`config.mk`:
```
export PLATFORM = ihp-sg13g2
export DESIGN_NAME = des_key_sched_seq
export DESIGN_NICKNAME = d
export VERILOG_FILES = /design/src/rtl/des_key_sched_seq.sv
export SDC_FILE = /design/constraint.sdc
export NUM_CORES = 1
export LEC_CHECK = 0
export ABC_AREA = 1
export BUFFER_PORTS_ARGS = -buffer_cell sg13g2_buf_2
export CORE_MARGIN = 17
export CORE_UTILIZATION = 25
export CTS_CLUSTER_DIAMETER = 50
export DETAILED_ROUTE_END_ITERATION = 10
export PLACE_DENSITY = 0.53
export SLEW_MARGIN = 20
export SYNTH_ARGS = -nofsm -noshare
export SYNTH_HDL_FRONTEND = slang
export SYNTH_SLANG_ARGS = --single-unit
```
`constraint.sdc`:
```
create_clock -name clk -period 2.13 [get_ports clk]
set_clock_uncertainty 0.1 [all_clocks]
set_input_delay 0.426 -clock clk [delete_from_list [all_inputs] [get_ports clk]]
set_output_delay 0.426 -clock clk [all_outputs]
set_load 0.02 [all_outputs]
```
`src/rtl/des_key_sched_seq.sv`:
```
// Sequential DES key schedule: streams the 16 round subkeys over valid/ready,
// K1..K16 for encryption or K16..K1 for decryption, one subkey per transfer.
module des_key_sched_seq #(
  parameter bit CHECK_PARITY = 1'b0
) (
  input  logic        clk,
  input  logic        rst,
  input  logic        key_load,
  input  logic [63:0] key_in,
  input  logic        decrypt,
  output logic        key_ready,
  output logic [47:0] subkey,
  output logic [3:0]  subkey_idx,
  output logic        subkey_last,
  output logic        subkey_valid,
  input  logic        subkey_ready,
  output logic        parity_err
);

  typedef enum logic {IDLE, GEN} state_e;

  // Permuted choice 1: DES key bit numbers (1 = MSB) feeding C (first 28) then D.
  localparam int unsigned PC1_TAB [56] = '{
    57, 49, 41, 33, 25, 17,  9,  1, 58, 50, 42, 34, 26, 18,
    10,  2, 59, 51, 43, 35, 27, 19, 11,  3, 60, 52, 44, 36,
    63, 55, 47, 39, 31, 23, 15,  7, 62, 54, 46, 38, 30, 22,
    14,  6, 61, 53, 45, 37, 29, 21, 13,  5, 28, 20, 12,  4
  };

  // Permuted choice 2: C||D bit numbers (1 = MSB of C) forming the subkey.
  localparam int unsigned PC2_TAB [48] = '{
    14, 17, 11, 24,  1,  5,  3, 28, 15,  6, 21, 10,
    23, 19, 12,  4, 26,  8, 16,  7, 27, 20, 13,  2,
    41, 52, 31, 37, 47, 55, 30, 40, 51, 45, 33, 48,
    44, 49, 39, 56, 34, 53, 46, 42, 50, 36, 29, 32
  };

  // Bit r set where round r+1 shifts by one position (rounds 1, 2, 9, 16).
  localparam logic [15:0] SH1_MASK = 16'h8103;

  function automatic logic [55:0] pc1(input logic [63:0] k);
    logic [55:0] r;
    r = '0;
    for (int i = 0; i < 56; i++) r[6'(55 - i)] = k[6'(64 - PC1_TAB[i])];
    return r;
  endfunction

  function automatic logic [47:0] pc2(input logic [55:0] cd);
    logic [47:0] r;
    r = '0;
    for (int i = 0; i < 48; i++) r[6'(47 - i)] = cd[6'(56 - PC2_TAB[i])];
    return r;
  endfunction

  function automatic logic [27:0] rotl28(input logic [27:0] x, input logic two);
    return two ? {x[25:0], x[27:26]} : {x[26:0], x[27]};
  endfunction

  function automatic logic [27:0] rotr28(input logic [27:0] x, input logic two);
    return two ? {x[1:0], x[27:2]} : {x[0], x[27:1]};
  endfunction

  // Odd parity per byte is the DES convention; any even byte is flagged.
  function automatic logic even_byte_any(input logic [63:0] k);
    logic r;
    r = 1'b0;
    for (int b = 0; b < 8; b++) r = r | ~(^k[8*b +: 8]);
    return r;
  endfunction

  state_e      state_q, state_d;
  logic [27:0] c_q, c_d, d_q, d_d;
  logic [3:0]  count_q, count_d;
  logic        mode_q, mode_d;
  logic        key_ready_q, key_ready_d;
  logic [47:0] subkey_q, subkey_d;
  logic [3:0]  idx_q, idx_d;
  logic        last_q, last_d;
  logic        valid_q, valid_d;
  logic        perr_q, perr_d;

  logic [55:0] key_pc1;
  logic [27:0] c_ld, d_ld, c_nx, d_nx;
  logic [3:0]  count_nx, sh_idx;
  logic        sh_two;

  // Next-state, next C/D and next presented subkey.
  always_comb begin
    state_d     = state_q;
    c_d         = c_q;
    d_d         = d_q;
    count_d     = count_q;
    mode_d      = mode_q;
    key_ready_d = key_ready_q;
    subkey_d    = subkey_q;
    idx_d       = idx_q;
    last_d      = last_q;
    valid_d     = valid_q;
    perr_d      = perr_q;

    // Load: encrypt presents C1/D1 (one left shift); decrypt presents C16/D16 = C0/D0.
    key_pc1 = pc1(key_in);
    c_ld    = decrypt ? key_pc1[55:28] : rotl28(key_pc1[55:28], 1'b0);
    d_ld    = decrypt ? key_pc1[27:0]  : rotl28(key_pc1[27:0],  1'b0);

    // Advance: encrypt shifts left by SH of the next round; decrypt undoes the current round.
    count_nx = count_q + 4'd1;
    sh_idx   = mode_q ? (4'd15 - count_q) : count_nx;
    sh_two   = ~SH1_MASK[sh_idx];
    c_nx     = mode_q ? rotr28(c_q, sh_two) : rotl28(c_q, sh_two);
    d_nx     = mode_q ? rotr28(d_q, sh_two) : rotl28(d_q, sh_two);

    case (state_q)
      IDLE: begin
        if (key_load && key_ready_q) begin
          state_d     = GEN;
          c_d         = c_ld;
          d_d         = d_ld;
          count_d     = 4'd0;
          mode_d      = decrypt;
          key_ready_d = 1'b0;
          subkey_d    = pc2({c_ld, d_ld});
          idx_d       = decrypt ? 4'd15 : 4'd0;
          last_d      = 1'b0;
          valid_d     = 1'b1;
          perr_d      = CHECK_PARITY & even_byte_any(key_in);
        end
      end
      GEN: begin
        if (subkey_ready) begin
          if (count_q == 4'd15) begin
            state_d     = IDLE;
            key_ready_d = 1'b1;
            valid_d     = 1'b0;
            last_d      = 1'b0;
          end else begin
            c_d      = c_nx;
            d_d      = d_nx;
            count_d  = count_nx;
            subkey_d = pc2({c_nx, d_nx});
            idx_d    = mode_q ? (4'd14 - count_q) : count_nx;
            last_d   = (count_nx == 4'd15);
          end
        end
      end
      default: state_d = IDLE;
    endcase
  end

  // State and output registers, asynchronously reset.
  always_ff @(posedge clk or posedge rst) begin
    if (rst) begin
      state_q     <= IDLE;
      c_q         <= '0;
      d_q         <= '0;
      count_q     <= '0;
      mode_q      <= 1'b0;
      key_ready_q <= 1'b1;
      subkey_q    <= '0;
      idx_q       <= '0;
      last_q      <= 1'b0;
      valid_q     <= 1'b0;
      perr_q      <= 1'b0;
    end else begin
      state_q     <= state_d;
      c_q         <= c_d;
      d_q         <= d_d;
      count_q     <= count_d;
      mode_q      <= mode_d;
      key_ready_q <= key_ready_d;
      subkey_q    <= subkey_d;
      idx_q       <= idx_d;
      last_q      <= last_d;
      valid_q     <= valid_d;
      perr_q      <= perr_d;
    end
  end

  assign key_ready    = key_ready_q;
  assign subkey       = subkey_q;
  assign subkey_idx   = idx_q;
  assign subkey_last  = last_q;
  assign subkey_valid = valid_q;
  assign parity_err   = perr_q;

endmodule

```
==> results of run 1 <==
==> placed cells by master (no fill, tap or decap) <==
cell type  netlist  final
buf_16           6     16
o21ai_1         34     34
nand2b_1         3      3
nand2_1         60     60
inv_4            2      2
buf_2           18     86
nor2_1          40     40
inv_1           36     47
and2_1           1      1
tielo            1     17
buf_4            3      1
a221oi_1        31     31
a21oi_1         42     42
inv_2            2      2
xnor2_1          1      1
nand3_1        210    210
buf_8            4      3
dfrbpq_1        69     69
nand4_1          2      2
nor3_1           1      1
buf_1           73     76
nand2_2         44     44
==> per-stage QoR <==
step | util | instance area, µm² | power [mW]
final | 0.292 | 10300 | 8.74
after global routing | 0.292 | 10300 | 9.41
after CTS | 0.292 | 10300 | 8.79
after detailed placement | 0.269 | 9460 | 7.12
after global placement | 0.269 | 9460 | 7.14
after floorplan | - | 9170 | 6.61
==> per-layer routing <==
metal | GRT usage | vias up | part of all wire | wire length [µm]
Metal1 | - | 2573 | - | -
Metal2 | 0.142 | 2275 | 0.53 | 11300
Metal3 | 0.0945 | 89 | 0.46 | 9860
Metal4 | 0 | 4 | 0.016 | 340
Metal5 | 0 | - | 0.00056 | 12
==> registers in the layout (all words and copies together), names as in the netlist <==
name          count
c_q              28
count_q           4
d_q              27
key_ready         1
mode_q            1
state_q           1
subkey            1
subkey_idx        4
subkey_last       1
subkey_valid      1
==> power breakdown <==
| group | internal [mW] | switching [mW] | total [mW] |
|---|---|---|---|
| clock network | 1.14 | 0.488 | 1.63 |
| registers | 2.59 | 0.371 | 2.96 |
| logic | 1.47 | 2.68 | 4.15 |
| total | 5.20 | 3.54 | 8.74 |
==> kinds of logic after synthesis <==
logic type      synth area share
compound gates             0.126
xor+xnor                 0.00160
buf+inv                    0.147
flops                      0.373
other cells             0.000802
simple gates               0.351
==> worst max-delay path, stage by stage, from the launching register on <==
cell      delay, ps
dfrbpq_1        270
nand3_1         220
nand2_2          70
nand3_1         130
nand2_2          60
nand2b_1        160
nand2_2         180
inv_4            80
buf_1           180
nand2_1         120
nand3_1          60
nand3_1          90
o21ai_1          50
==> final timing paths <==
path	from	cells after the start	end	slack, ps
max	count_q[0]$_DFFE_PP0P_	12	c_q[10]$_DFFE_PP0P_	230
min in group asynchronous	rst	2	count_q[2]$_DFFE_PP0P_	400
min reg2reg	subkey_idx[1]$_DFFE_PP0P_	2	subkey_idx[1]$_DFFE_PP0P_	200
max in group asynchronous	rst	4	c_q[4]$_DFFE_PP0P_	1040
min	subkey_idx[1]$_DFFE_PP0P_	2	subkey_idx[1]$_DFFE_PP0P_	200
max reg2reg	count_q[0]$_DFFE_PP0P_	12	c_q[10]$_DFFE_PP0P_	230
==> layout make-up <==
cell class                      instances  area, µm²  share of cell area
Multi-Input combinational cell        469       4330               0.422
Sequential cell                        69       3380               0.329
Clock inverter                         11       59.9             0.00583
Tie cell                               17        123              0.0120
Clock buffer                           17        749              0.0730
Timing Repair Buffer                  165       1390               0.136
Inverter                               40        232              0.0226
==> reports/qor.csv, run 1 <==
metric,value,unit
failing checks,max-fanout violations,
fraction of layout cells with a size suffix above 1,0.195,
Core Footprint,35100,µm²
Die Ht,224,µm
DRT Wirelength,21500,µm
initial antenna violation count,0,
status,"complete, but fails checks",
Worst EP arrival,1970,ps
Main synth FF type,dfrbpq_1,
maxcap violations,0,
nets,848,
CP startpoint kind,flop,
port bufs,75,
P&R area growth vs syn,13.4,%
Final ANT Viol Nets,0,
Final Hold Fails,0,
Min Hold Slack,196,ps
final worst-path cycle share,0.892,
fin cells,788,
final setup vio count,0,
via count,4941,
cell count after synthesis,683,
clk buf depth,2,
CTS H-tree lvls,4,
Worst Tran Pin Value,413,ps
Placed Cells,760,
post-route setup slack,231,ps
# hold bufs at CTS,0,
placement row count,49,
Slew headroom,0.835,
worst slack at placement,241,ps
Die Wd,224,µm
HP Class,flop to flop,
worst-skew pair later-pin latency,300,ps
WL/cell,27.3,µm
Num CTS Buffers,17,
Seq cells post-synth,69,
Max Freq,527,MHz
CTS root buf,buf_8,
Post-CTS Setup Inserts,0,
routability cong.,0.525,
number of inserted diodes,0,
CTS tree,done,
RSZ-0062 raised after global routing,false,
PwrDens,851,nW/µm²
initial core utilization,0.258,
top-count cell post-synth,nand3_1,
drt initial violations,250,
dpl hpwl,17100,µm
Area contributors post-synth,"dfrbpq_1, nand3_1, buf_1, nand2_2, a221oi_1",
DR vias/cell,6.27,
crit path max fanout,8,
IO Count,125,
GRT Total Usage,0.0579,
Pleak,1600,nW
n_taps,0,
minimum clock period,1900,ps
clk sinks,69,
setup TNS,0,ps
VDD IR-drop max,25.8,mV
Resized Gates After CTS,0,
global route overflow,0,
pin count of the biggest net entering global routing,17,
Fillers,2450,
Worst Path Required,2200,ps
max-fanout violation count,1,
DRT Pass-1 Iters,4,
number of global-route vias before repair,5207,
Mapped Avg Cell Area,13.3,µm²
leading area contributor after synthesis,dfrbpq_1,
Post-synth top cells,"nand3_1, buf_1, dfrbpq_1",
max-slew violations,0,
clock slew at reported path FFs,30,ps
first-pass GRT wire length,33800,µm
Netlist cell types,22,
Worst setup EP type,flop,
area share of the largest cell type after synthesis,0.373,
Die ar.,50300,µm²
sequential area share after synthesis,0.373,
Residual DRC,0,
CP Class,flop to flop,
cell area after technology mapping,9050,µm²
synth warn,1,
Power figures use the tool's default switching activity.
==> inputs of run 2 (changes only) <==
CELL_PAD_IN_SITES_DETAIL_PLACEMENT = 0   (was default)
CELL_PAD_IN_SITES_GLOBAL_PLACEMENT = 1   (was default)
PLACE_DENSITY = default   (was 0.53)
PLACE_DENSITY_LB_ADDON = 0.1   (was default)
==> run 2 against run 1 <==
Effect of this change:
- the flow still finishes with violations (max-fanout violations)
- critical endpoint is now d_q[9]$_DFFE_PP0P_
- critical path type unchanged
- final cell count is 0.63% higher
- combinational power is 5% higher
- non-clock buffer count is 5 higher
- largest cell class unchanged
- highest routed layer is now Metal4
- count of clock-buffer cells in the layout stayed put
==> reports/qor.csv, run 2 (synthesis results as in run 1) <==
metric,value,unit
Worst EP arrival,2040,ps
Placed Cells,764,
Fillers,2442,
hold endpoint,subkey_idx[1]$_DFFE_PP0P_,
max-fanout violation count,1,
registers with the most flip-flops,"c_q x28, d_q x27",
cell mode on critical path,nand3_1,
Num CTS Buffers,17,
Pleak,1590,nW
WL/cell,30.2,µm
Slew headroom,0.868,
status,"complete, but fails checks",
number of global-route vias before repair,5311,
DR vias/cell,6.28,
DRT Pass-1 Iters,5,
max-slew violations,0,
CTS tree,done,
P&R area growth vs syn,14.0,%
drt initial violations,239,
first-pass GRT wire length,36800,µm
highest-count cells in the layout ignoring fill and taps,"nand3_1, buf_1, buf_2, dfrbpq_1, nand2_1",
Critical-path top delay cell,dfrbpq_1,
Min Hold Slack,194,ps
failing checks,max-fanout violations,
global route overflow,0,
Worst Path Required,2220,ps
Core Footprint,35100,µm²
clk buf depth,2,
IO Count,125,
n_taps,0,
worst-skew pair later-pin latency,310,ps
final setup vio count,0,
fin util,0.294,
Die Wd,224,µm
Worst Hold Path Cells,2,
routability cong.,0.506,
# hold bufs at CTS,0,
Reg with most FFs,c_q,
Crit Reg-Reg Endpoint,d_q[9]$_DFFE_PP0P_,
clock slew at reported path FFs,30,ps
critical path buffer and inverter count,4,
CTS root buf,buf_8,
max FFs per register,28,
crit path max fanout,8,
VDD IR-drop max,9.02,mV
nets,853,
placement row count,49,
number of inserted diodes,0,
minimum clock period,1950,ps
R2R setup slack,180,ps
GRT Total Usage,0.0646,
Final ANT Viol Nets,0,
Final Hold Fails,0,
Reg-to-Reg Start,count_q[0]$_DFFE_PP0P_,
Worst R2R Path Depth,13,
CP Cell Sequence,nand3_1 -> buf_4 -> nand3_1 -> nand2_1 -> nand2_1 -> nand3_1 -> buf_1 -> buf_1 -> buf_1 -> nand3_1 -> nand3_1 -> nand3_1 -> a21oi_1,
Overall Power,8.95,mW
Die ar.,50300,µm²
fraction of layout cells with a size suffix above 1,0.192,
final worst-path cycle share,0.915,
HP Class,flop to flop,
CTS H-tree lvls,4,
Max Freq,513,MHz
maxcap violations,0,
setup TNS,0,ps
RSZ-0062 raised after global routing,false,
number of cells on the critical path,13,
clk sinks,69,
Worst setup EP type,flop,
PwrDens,867,nW/µm²
"commonest non-fill, non-tap cell in the layout",nand3_1,
dpl hpwl,19100,µm
pin count of the biggest net entering global routing,17,
Residual DRC,0,
Die Ht,224,µm
Crit path max-delay family,simple AND/OR/NAND/NOR gates,
CP startpoint kind,flop,
Hold Crit Start,subkey_idx[1]$_DFFE_PP0P_,
CP Class,flop to flop,
port bufs,75,
via count,4980,
fin cells,793,
Critical Path Max Stage Delay,260,ps
DRT Wirelength,24000,µm
initial core utilization,0.258,
Worst Tran Pin Value,330,ps
initial antenna violation count,0,
==> run 2: tightest hold or removal path, stage by stage (launching register included) <==
cell,delay (ps)
dfrbpq_1,170
nand2_1,40
o21ai_1,40
==> run 2: routing by layer <==
| metal | wire [µm] | vias up | global-route usage |
|---|---|---|---|
| Metal1 | - | 2585 | - |
| Metal2 | 12600 | 2285 | 0.159 |
| Metal3 | 10800 | 110 | 0.105 |
| Metal4 | 622 | 0 | 0.000434 |
| Metal5 | 0 | - | 0 |
==> run 2: layout make-up <==
class | count | area (µm²) | share of cell area
clock buffer | 17 | 749 | 0.0726
clock inverter | 11 | 59.9 | 0.00580
inverter | 40 | 232 | 0.0225
multi-input combinational | 469 | 4330 | 0.420
sequential | 69 | 3380 | 0.327
tie | 17 | 123 | 0.0120
timing repair buffer | 170 | 1450 | 0.140
==> run 2: how the worst max path moves through the flow <==
| stage | from | to | slack (ps) |
|---|---|---|---|
| floorplan | rst | c_q[0]$_DFFE_PP0P_ | 190 |
| global placement | count_q[0]$_DFFE_PP0P_ | d_q[13]$_DFFE_PP0P_ | 150 |
| detailed placement | count_q[0]$_DFFE_PP0P_ | d_q[10]$_DFFE_PP0P_ | 150 |
| CTS | count_q[0]$_DFFE_PP0P_ | d_q[10]$_DFFE_PP0P_ | 140 |
| global route | count_q[2]$_DFFE_PP0P_ | d_q[5]$_DFFE_PP0P_ | 20 |
| finish | count_q[0]$_DFFE_PP0P_ | d_q[9]$_DFFE_PP0P_ | 180 |
==> run 2: timing repair <==
item,in CTS,in global routing
endpoints found under the setup margin,0,3
gates resized for setup,0,0
setup buffers,0,1
==> run 2: report_power, final <==
group,internal [mW],switching (mW),total (mW)
Sequential,2.59,0.377,2.97
Combinational,1.55,2.79,4.34
Clock,1.14,0.500,1.64
==> run 2: stage by stage <==
| stage | setup WS, ps | cell area (µm²) |
|---|---|---|
| floorplan | 192 | 9170 |
| global placement | 152 | 9500 |
| detailed placement | 149 | 9500 |
| CTS | 138 | 10300 |
| global route | 22.7 | 10300 |
| finish | 180 | 10300 |
==> inputs of run 3 (changes only) <==
CORE_MARGIN = 20   (was 17)
PLACE_DENSITY = 0.58   (was default)
PLACE_DENSITY_LB_ADDON = default   (was 0.1)
==> run 3 against run 2 <==
Effect of this change:
- sequential share of layout area grew 0.20 points
- clock power is essentially flat
- the run still ends with max-fanout violations unresolved
- global-route usage shrank 0.80 points
- final cell count is the same
- sequential cell count is the same
- critical endpoint is now c_q[14]$_DFFE_PP0P_
- cell area shrank 0.62%
- worst hold slack lost 4.0 ps
- core utilization shrank 0.25 points
- critical path depth is the same
- register-to-register slack gained 50 ps
==> reports/qor.csv, run 3 (synthesis results as in run 1) <==
metric,value,unit
Post-CTS Setup Inserts,0,
Multi-input gate area,4330,µm²
first-pass GRT wire length,33900,µm
"commonest non-fill, non-tap cell in the layout",nand3_1,
Die Ht,230,µm
fin area,10300,µm²
Worst Path Required,2190,ps
Resized Gates After CTS,0,
PwrDens,855,nW/µm²
CP startpoint kind,flop,
dpl hpwl,18100,µm
drt initial violations,196,
number of inserted diodes,0,
routability cong.,0.518,
GRT Total Usage,0.0565,
Hold Crit Start,subkey_idx[2]$_DFFE_PP0P_,
Worst Tran Pin Value,254,ps
CTS H-tree lvls,4,
Placed Instance Area,9450,µm²
clk sinks,69,
worst-skew pair later-pin latency,300,ps
status,"complete, but fails checks",
Worst R2R Path Depth,13,
Final Hold Fails,0,
hold endpoint,subkey_idx[2]$_DFFE_PP0P_,
n_taps,0,
Reg-to-Reg Start,count_q[0]$_DFFE_PP0P_,
final setup vio count,0,
final worst-path cycle share,0.890,
CP Class,flop to flop,
setup TNS,0,ps
Worst EP arrival,1960,ps
Max Freq,528,MHz
placement row count,49,
Worst Hold Path Cells,2,
DRT Wirelength,22400,µm
R2R setup slack,230,ps
Fillers,2477,
P&R area growth vs syn,13.3,%
IO Count,125,
Pleak,1590,nW
Reg with most FFs,c_q,
CTS tree,done,
WL/cell,28.3,µm
Residual DRC,0,
max-fanout violation count,1,
registers with the most flip-flops,"c_q x28, d_q x27",
nets,853,
pin count of the biggest net entering global routing,17,
port bufs,75,
Slew headroom,0.899,
max-slew violations,0,
Crit Reg-Reg Endpoint,c_q[14]$_DFFE_PP0P_,
DRT Pass-1 Iters,5,
Num CTS Buffers,17,
RSZ-0062 raised after global routing,false,
clk buf depth,2,
DR vias/cell,6.11,
initial antenna violation count,0,
Core Footprint,35200,µm²
Die Wd,230,µm
via count,4844,
crit path max fanout,8,
max FFs per register,28,
maxcap violations,0,
number of global-route vias before repair,5149,
Final ANT Viol Nets,0,
highest-count cells in the layout ignoring fill and taps,"nand3_1, buf_1, buf_2, dfrbpq_1, nand2_1",
minimum clock period,1900,ps
failing checks,max-fanout violations,
CTS root buf,buf_8,
global route overflow,0,
VDD IR-drop max,10.2,mV
HP Class,flop to flop,
fin util,0.291,
Register Area,3380,µm²
Die ar.,53000,µm²
# hold bufs at CTS,0,
fraction of layout cells with a size suffix above 1,0.185,
clock slew at reported path FFs,30,ps
initial core utilization,0.257,
Worst setup EP type,flop,
## run 3: cell types whose count changed in the layout (fill, tap and decap cells not counted)
cell / before / now
buf_4: 2 / 0
buf_8: 4 / 1
buf_1: 83 / 88
## run 3: routing by layer
metal   track usage  up-vias  routed length [µm]
Metal5            0        -                   0
Metal4            0        0                 311
Metal3        0.103       64               10900
Metal2        0.126     2198               11200
Metal1            -     2582                   -
## run 3: how the worst max path moves through the flow
stage | startpoint | end | cells after the start
floorplan | rst | c_q[0]$_DFFE_PP0P_ | 1
global placement | count_q[0]$_DFFE_PP0P_ | c_q[14]$_DFFE_PP0P_ | 13
detailed placement | count_q[0]$_DFFE_PP0P_ | c_q[14]$_DFFE_PP0P_ | 13
CTS | count_q[0]$_DFFE_PP0P_ | c_q[14]$_DFFE_PP0P_ | 13
global route | count_q[0]$_DFFE_PP0P_ | c_q[27]$_DFFE_PP0P_ | 13
finish | count_q[0]$_DFFE_PP0P_ | c_q[14]$_DFFE_PP0P_ | 13
## run 3: per-stage QoR
| step | power (mW) | instances | hold slack [ps] | setup slack, ps |
|---|---|---|---|---|
| 6_report | 8.77 | 793 | 190 | 235 |
| 5_1_grt | 9.49 | 793 | 197 | 27.5 |
| 4_1_cts | 8.86 | 793 | 197 | 200 |
| 3_5_place_dp | 7.19 | 765 | 189 | 237 |
| 3_3_place_gp | 7.22 | 765 | 186 | 213 |
| 2_1_floorplan | 6.61 | 699 | 187 | 192 |
## run 3: cell type report
class                   count  area share
inverters                  40      0.0226
flip-flops and latches     69       0.330
multi-input cells         469       0.422
clock inverters            11     0.00584
repair buffers            170       0.135
clock buffers              17      0.0730
tie cells                  17      0.0120
## run 3: report_power, final
part / switching, mW / internal, mW
clock: 0.493 / 1.14
sequential: 0.372 / 2.59
combinational: 2.69 / 1.48
## run 3: critical path: stages, from the launching register on
cell and delay, ps:
dfrbpq_1 280, nand3_1 210, nand2_2 70, nand3_1 120, nand2_2 60, nand2b_1 90, nand2_2 150, buf_2 160
inv_4 50, buf_1 170, nand2_1 100, nand3_1 50, nand3_1 100, o21ai_1 50
